File: config.mk
export PLATFORM = ihp-sg13g2
export DESIGN_NAME = gouram_trace_ctrl
export DESIGN_NICKNAME = d
export VERILOG_FILES = /design/src/rtl/gouram_trace_ctrl.sv
export SDC_FILE = /design/constraint.sdc
export NUM_CORES = 1
export LEC_CHECK = 0
export ABC_AREA = 1
export BUFFER_PORTS_ARGS = -buffer_cell sg13g2_buf_2
export CAP_MARGIN = 15
export CORE_AREA = 18 18 392 488
export DETAILED_ROUTE_END_ITERATION = 10
export DIE_AREA = 0 0 410 506
export PLACE_DENSITY = 0.8
export REMOVE_ABC_BUFFERS = 1
export SYNTH_ARGS = -nofsm -noshare
export SYNTH_HDL_FRONTEND = slang
export SYNTH_SLANG_ARGS = --single-unit
File: constraint.sdc
create_clock -name clk -period 1.7 [get_ports clk]
set_input_delay 0.255 -clock clk [delete_from_list [all_inputs] [get_ports clk]]
set_output_delay 0.255 -clock clk [all_outputs]
set_load 0.01 [all_outputs]
File: src/rtl/gouram_trace_ctrl.sv
// Trace capture controller: arms on a start address, buffers tracer records in a
// first-word-fall-through FIFO until a stop address or tracer lock, then drains to the sink.
module gouram_trace_ctrl #(
    parameter int unsigned REC_WIDTH  = 128,
    parameter int unsigned ADDR_WIDTH = 16,
    parameter int unsigned FIFO_DEPTH = 8
) (
    input  logic                  clk,
    input  logic                  rst_n,
    input  logic [ADDR_WIDTH-1:0] cfg_start_addr,
    input  logic [ADDR_WIDTH-1:0] cfg_stop_addr,
    input  logic                  cfg_arm,
    input  logic                  cfg_abort,
    input  logic                  trace_valid_i,
    input  logic [REC_WIDTH-1:0]  trace_rec_i,
    input  logic [ADDR_WIDTH-1:0] trace_addr_i,
    input  logic                  lock_i,
    output logic                  out_valid,
    output logic [REC_WIDTH-1:0]  out_data,
    input  logic                  out_ready,
    output logic                  capture_en_o,
    output logic [2:0]            state_o,
    output logic [15:0]           captured_o,
    output logic [15:0]           dropped_o,
    output logic                  lock_seen_o,
    output logic                  done_o
);

    localparam int unsigned PTR_W = $clog2(FIFO_DEPTH);
    localparam int unsigned CNT_W = PTR_W + 1;
    localparam int unsigned STAT_W = 16;

    typedef enum logic [2:0] {
        S_IDLE    = 3'd0,
        S_ARMED   = 3'd1,
        S_CAPTURE = 3'd2,
        S_DRAIN   = 3'd3,
        S_DONE    = 3'd4
    } state_t;

    state_t                r_state;
    state_t                w_state_nxt;
    logic [REC_WIDTH-1:0]  r_mem [FIFO_DEPTH];
    logic [PTR_W-1:0]      r_wr_ptr;
    logic [PTR_W-1:0]      r_rd_ptr;
    logic [CNT_W-1:0]      r_count;
    logic [STAT_W-1:0]     r_captured;
    logic [STAT_W-1:0]     r_dropped;
    logic                  r_lock_seen;

    logic w_start_hit;
    logic w_stop_hit;
    logic w_push_req;
    logic w_arm;
    logic w_lock_set;
    logic w_full;
    logic w_pop;
    logic w_accept;
    logic w_drop;

    assign w_start_hit = trace_valid_i && (trace_addr_i == cfg_start_addr);
    assign w_stop_hit  = trace_valid_i && (trace_addr_i == cfg_stop_addr);
    assign w_full      = (r_count == CNT_W'(FIFO_DEPTH));
    assign out_valid   = (r_count != '0);
    assign w_pop       = out_valid && out_ready;
    // A full FIFO still takes a record when the head leaves in the same cycle.
    assign w_accept    = w_push_req && (!w_full || w_pop);
    assign w_drop      = w_push_req && w_full && !w_pop;

    // Next-state and push/arm decode; abort overrides everything.
    always_comb begin
        w_state_nxt = r_state;
        w_push_req  = 1'b0;
        w_arm       = 1'b0;
        w_lock_set  = 1'b0;
        case (r_state)
            S_IDLE: begin
                if (cfg_arm) begin
                    w_state_nxt = S_ARMED;
                    w_arm       = 1'b1;
                end
            end
            S_ARMED: begin
                if (w_start_hit) begin
                    w_push_req  = 1'b1;
                    w_state_nxt = w_stop_hit ? S_DRAIN : S_CAPTURE;
                end
            end
            S_CAPTURE: begin
                w_push_req = trace_valid_i;
                w_lock_set = lock_i;
                if (w_stop_hit || lock_i) begin
                    w_state_nxt = S_DRAIN;
                end
            end
            S_DRAIN: begin
                if ((r_count == '0) || ((r_count == CNT_W'(1)) && w_pop)) begin
                    w_state_nxt = S_DONE;
                end
            end
            S_DONE: begin
                if (cfg_arm) begin
                    w_state_nxt = S_ARMED;
                    w_arm       = 1'b1;
                end
            end
            default: w_state_nxt = S_IDLE;
        endcase
        if (cfg_abort) begin
            w_state_nxt = S_IDLE;
            w_push_req  = 1'b0;
            w_arm       = 1'b0;
            w_lock_set  = 1'b0;
        end
    end

    always_ff @(posedge clk) begin
        if (!rst_n) begin
            r_state     <= S_IDLE;
            r_wr_ptr    <= '0;
            r_rd_ptr    <= '0;
            r_count     <= '0;
            r_captured  <= '0;
            r_dropped   <= '0;
            r_lock_seen <= 1'b0;
        end else begin
            r_state <= w_state_nxt;
            if (cfg_abort) begin
                r_wr_ptr <= '0;
                r_rd_ptr <= '0;
                r_count  <= '0;
            end else begin
                if (w_accept) r_wr_ptr <= r_wr_ptr + PTR_W'(1);
                if (w_pop)    r_rd_ptr <= r_rd_ptr + PTR_W'(1);
                r_count <= r_count + CNT_W'(w_accept) - CNT_W'(w_pop);
            end
            // Statistics saturate rather than wrap.
            if (w_arm) begin
                r_captured <= '0;
            end else if (w_accept && (r_captured != '1)) begin
                r_captured <= r_captured + STAT_W'(1);
            end
            if (w_arm) begin
                r_dropped <= '0;
            end else if (w_drop && (r_dropped != '1)) begin
                r_dropped <= r_dropped + STAT_W'(1);
            end
            if (w_arm) begin
                r_lock_seen <= 1'b0;
            end else if (w_lock_set) begin
                r_lock_seen <= 1'b1;
            end
        end
    end

    // Record storage needs no reset; out_data is masked while the FIFO is empty.
    always_ff @(posedge clk) begin
        if (w_accept) begin
            r_mem[r_wr_ptr] <= trace_rec_i;
        end
    end

    assign out_data     = out_valid ? r_mem[r_rd_ptr] : '0;
    assign state_o      = 3'(r_state);
    assign capture_en_o = (r_state == S_ARMED) || (r_state == S_CAPTURE);
    assign done_o       = (r_state == S_DONE);
    assign captured_o   = r_captured;
    assign dropped_o    = r_dropped;
    assign lock_seen_o  = r_lock_seen;

endmodule

==> PnR_summary.wiki <==
{| class="wikitable"
! Metric !! Value
|-
| Slowest CP cell || sg13g2_dfrbpq_2
|-
| Worst clock skew || 16.2 ps
|-
| Sequential area share after synthesis || 0.551
|-
| Fraction of final layout cells with drive strength greater than 1 || 0.195
|-
| Hold violation count in the final report || 0
|-
| Via count || 48200
|-
| Well tap count || 0
|-
| Library cells used by synthesis || 37
|-
| CTS Sinks || 1073
|-
| Core Box Area || 175000 µm²
|-
| Clock power share || 0.376
|-
| CTS Root Cell || sg13g2_buf_16
|-
| TritonCTS buffer count || 184
|-
| Overall overflow remaining after global route || 0
|-
| Initial antenna violation count || 0
|-
| Post-synthesis area per instance || 16.7 µm²
|-
| Post-route ant nets || 0
|-
| Unrepaired setup endpoints after global routing || true
|-
| Pins over their fanout limit || 1
|-
| Pwr per Cell Area || 512 nW/µm²
|-
| Status || finished with violations
|-
| Switching portion of total power || 0.170
|-
| DRC violation count after routing || 0
|-
| Routed vias/inst || 6.12
|-
| Combined global-route utilization of all metal layers || 0.123
|-
| Post-synthesis cell type with the largest combined area || sg13g2_dfrbpq_1
|-
| Fill count || 6774
|-
| Top area cells in the synthesized netlist || sg13g2_dfrbpq_1, sg13g2_o21ai_1, sg13g2_nand2_1, sg13g2_a21oi_1, sg13g2_buf_4
|-
| Worst setup slack after layout || -232 ps
|-
| HPWL after detailed placement || 146000 µm
|-
| Ports placed on the boundary || 350
|-
| Flops & latches, synth || 1073
|-
| CTS tree || built
|-
| Sequential cell area || 52600 µm²
|-
| Insertion delay to the later sink of the worst-skew pair || 410 ps
|-
| N_diodes || 0
|-
| Height of the die || 506 µm
|-
| Mapped Area || 95400 µm²
|-
| Fraction of the core area covered by cells at the end of the flow || 0.726
|-
| Maximum VDD drop || 35.0 mV
|-
| Via count of the first global-routing pass || 44700
|-
| Detailed Routing Iterations Pass 1 || 5
|-
| Fin Setup TNS || -10740 ps
|-
| Number of synthesis warnings || 1
|-
| RePlAce Congestion || 0.491
|-
| Die area || 207000 µm²
|-
| Fraction of Metal4 tracks used by global routing || 0.00648
|-
| Crit-path leading delay family || compound AO/OA/AOI/OAI gates
|-
| Initial cell density of the core || 0.545
|-
| Count of endpoints failing setup in the final report || 183
|-
| Critical path buffer and inverter count || 5
|-
| Number of pins with negative max-slew slack in the final report || 0
|-
| Leakage power || 4.19 µW
|-
| Global-route Metal2 utilization || 0.326
|-
| Overall power after layout || 65100 µW
|-
| Final layout net count || 8041
|-
| Area of the multi-input gates || 34600 µm²
|-
| Count of input and output buffers || 349
|-
| Post-Synthesis Cells || 5729
|-
| Top-area cell type share of the netlist area || 0.551
|-
| Gr busiest metal || Metal2
|-
| Max FO, Critical Path || 7
|-
| Hold slack final || 120 ps
|-
| Cell occurring most often along the worst timing path || sg13g2_o21ai_1
|-
| Type of the worst min-delay path || input port to flip-flop
|-
| Arrival time worst endpoint || 1680 ps
|-
| Part of the power in combinational logic || 0.067
|-
| Fraction of the cycle the final worst path needs || 1.14
|-
| Deepest clock path buffer count || 4
|-
| H-tree depth reported by CTS || 5
|-
| Die span in x || 410 µm
|-
| Pin count of the biggest net entering global routing || 17
|-
| Internal power consumption || 54000 µW
|-
| Detailed-route wire length || 222000 µm
|-
| Clock-pin slew reported for the worst setup and hold paths after clock tree synthesis || 30 ps
|-
| Routing usage on Metal3 || 0.173
|-
| Worst-case headroom to the max-slew limit || 0.870
|-
| Chain of cells forming the critical path || inv_8, buf_16, buf_16, buf_8, a21oi_1, o21ai_1, o21ai_1, o21ai_1, a21oi_2, buf_2
|-
| Tmin final || 1930 ps
|-
| Maximum clock frequency || 0.518 GHz
|-
| Area growth syn-to-layout || 33.2%
|-
| Slowest Stage Delay on Critical Path || 240 ps
|-
| Number of design-rule violations left by the first detailed-router iteration || 3926
|-
| Least-Margin Pin Slew || 326 ps
|-
| Routed wirelength normalized by instance count || 28.3 µm
|-
| Critical Path Sink Type || output port
|-
| MaxCap Viol Count || 0
|-
| Crit path launch type || flip-flop
|-
| Part of the power in registers || 0.557
|-
| Standard-cell row count || 124
|-
| Wire length of the first global-routing pass || 313000 µm
|-
| Failing checks || max-fanout violations, negative setup slack
|-
| Critical path class || flip-flop to output port
|-
| Required time of the critical path || 1440 ps
|-
| Net switching component of the power || 11100 µW
|}
[cells in the mapped netlist]
| library cell | count |
|---|---|
| sg13g2_a21oi_1 | 405 |
| sg13g2_a21oi_2 | 2 |
| sg13g2_a221oi_1 | 4 |
| sg13g2_a22oi_1 | 130 |
| sg13g2_and2_1 | 1 |
| sg13g2_and3_1 | 1 |
| sg13g2_buf_1 | 210 |
| sg13g2_buf_16 | 53 |
| sg13g2_buf_2 | 14 |
| sg13g2_buf_4 | 173 |
| sg13g2_buf_8 | 15 |
| sg13g2_dfrbpq_1 | 1073 |
| sg13g2_inv_1 | 439 |
| sg13g2_inv_2 | 7 |
| sg13g2_inv_4 | 3 |
| sg13g2_inv_8 | 1 |
| sg13g2_mux2_1 | 128 |
| sg13g2_nand2_1 | 1042 |
| sg13g2_nand2_2 | 29 |
| sg13g2_nand2b_1 | 139 |
| sg13g2_nand2b_2 | 2 |
| sg13g2_nand3_1 | 22 |
| sg13g2_nand3b_1 | 4 |
| sg13g2_nand4_1 | 5 |
| sg13g2_nor2_1 | 185 |
| sg13g2_nor2_2 | 13 |
| sg13g2_nor2b_1 | 5 |
| sg13g2_nor2b_2 | 4 |
| sg13g2_nor3_1 | 34 |
| sg13g2_nor3_2 | 9 |
| sg13g2_nor4_1 | 1 |
| sg13g2_o21ai_1 | 1552 |
| sg13g2_or2_2 | 1 |
| sg13g2_or4_1 | 1 |
| sg13g2_tiehi | 1 |
| sg13g2_xnor2_1 | 11 |
| sg13g2_xor2_1 | 10 |
[power by group through the flow]
stage          Clock, µW  Sequential (µW)  Combinational (µW)
3_3_place_gp           0            36500                3620
3_5_place_dp           0            36500                3740
5_1_grt            25400            36300                4780
2_1_floorplan          0            36300                2890
6_report           24400            36200                4380
4_1_cts            24400            36200                4060
[worst reg2reg max path, stage delays in order (launching register included)]
cell and delay [ps]:
sg13g2_dfrbpq_1 180, sg13g2_buf_2 100, sg13g2_nor3_2 110, sg13g2_nand3_1 150, sg13g2_nand2_2 70, sg13g2_nand2_2 110, sg13g2_buf_1 110, sg13g2_nor3_2 150
sg13g2_nand2_2 150, sg13g2_buf_4 140, sg13g2_buf_8 100, sg13g2_buf_1 110, sg13g2_nand2_1 80, sg13g2_o21ai_1 80
[sequential cells by signal (all words and copies together) (netlist names), named ones only]
register,count
r_mem,1024
state_o,3
r_rd_ptr,3
r_count,4
captured_o,16
dropped_o,16
lock_seen_o,1
r_wr_ptr,3
[per-layer routing]
metal | wire length, µm | vias up
Metal1 | - | 23300
Metal2 | 121000 | 22300
Metal3 | 82900 | 2531
Metal4 | 17800 | 22
Metal5 | 170 | -
[stage by stage]
step / cell area (µm²) / worst slack (ps) / instances
2_1_floorplan: 96300 / -14870 / 6336
3_3_place_gp: 109000 / -317 / 7572
3_5_place_dp: 109000 / -475 / 7582
4_1_cts: 122000 / -227 / 7801
5_1_grt: 127000 / -356 / 7865
6_report: 127000 / -232 / 7865
[path summary, 6_finish.rpt]
check / start / to / slack (ps) / cells past startpoint
max: flip-flop / out_data[112] / -230 / 10
min: cfg_abort / lock_seen_o / 120 / 4
max reg2reg: state_o[0] / r_mem[7][89] / -80 / 13
min reg2reg: r_rd_ptr[2] / flip-flop / 280 / 1
[repair_timing]
item / 4_1_cts / 5_1_grt
pin swaps: 170 / 207
endpoints found under the setup margin: 228 / 949
setup buffers: 25 / 71
endpoints found under the hold margin: 1 / 0
hold buffers: 1 / 0
gates resized for setup: 531 / 470
[cell type report]
type | instances | area share
clock buffer | 192 | 0.0685
clock inverter | 1 | 0.0000428
inverter | 450 | 0.0198
multi-input combinational | 3740 | 0.272
sequential | 1073 | 0.414
tie | 1073 | 0.0613
timing repair buffer | 1336 | 0.164
[cell families after synthesis]
family,share of synthesized area
buf+inv,0.0986
compound gates,0.202
other cells,0.0000761
flops,0.551
xor+xnor,0.00319
mux,0.0243
simple gates,0.121
[cell usage in the layout, fill, tap and decap left out, types with 2 or more instances in the layout]
| master | synthesis | layout |
|---|---|---|
| sg13g2_buf_4 | 173 | 221 |
| sg13g2_inv_2 | 7 | 10 |
| sg13g2_buf_8 | 15 | 151 |
| sg13g2_nor2_1 | 185 | 169 |
| sg13g2_a21oi_2 | 2 | 185 |
| sg13g2_dfrbpq_1 | 1073 | 1065 |
| sg13g2_nor2b_1 | 5 | 5 |
| sg13g2_nor3_2 | 9 | 9 |
| sg13g2_nor3_1 | 34 | 34 |
| sg13g2_nand3b_1 | 4 | 4 |
| sg13g2_nand2b_2 | 2 | 2 |
| sg13g2_a22oi_1 | 130 | 130 |
| sg13g2_buf_16 | 53 | 355 |
| sg13g2_inv_4 | 3 | 4 |
| sg13g2_xnor2_1 | 11 | 11 |
| sg13g2_inv_8 | 1 | 2 |
| sg13g2_inv_1 | 439 | 435 |
| sg13g2_mux2_1 | 128 | 128 |
| sg13g2_nand4_1 | 5 | 5 |
| sg13g2_a21oi_1 | 405 | 222 |
| sg13g2_xor2_1 | 10 | 10 |
| sg13g2_tiehi | 1 | 1073 |
| sg13g2_dfrbpq_2 | 0 | 8 |
| sg13g2_buf_1 | 210 | 305 |
| sg13g2_nand2b_1 | 139 | 139 |
| sg13g2_a221oi_1 | 4 | 4 |
| sg13g2_nor2_2 | 13 | 29 |
| sg13g2_o21ai_1 | 1552 | 1552 |
| sg13g2_buf_2 | 14 | 495 |
| sg13g2_nor2b_2 | 4 | 4 |
| sg13g2_nand3_1 | 22 | 22 |
| sg13g2_nand2_1 | 1042 | 1010 |
| sg13g2_nand2_2 | 29 | 61 |
Power figures use the tool's default switching activity.
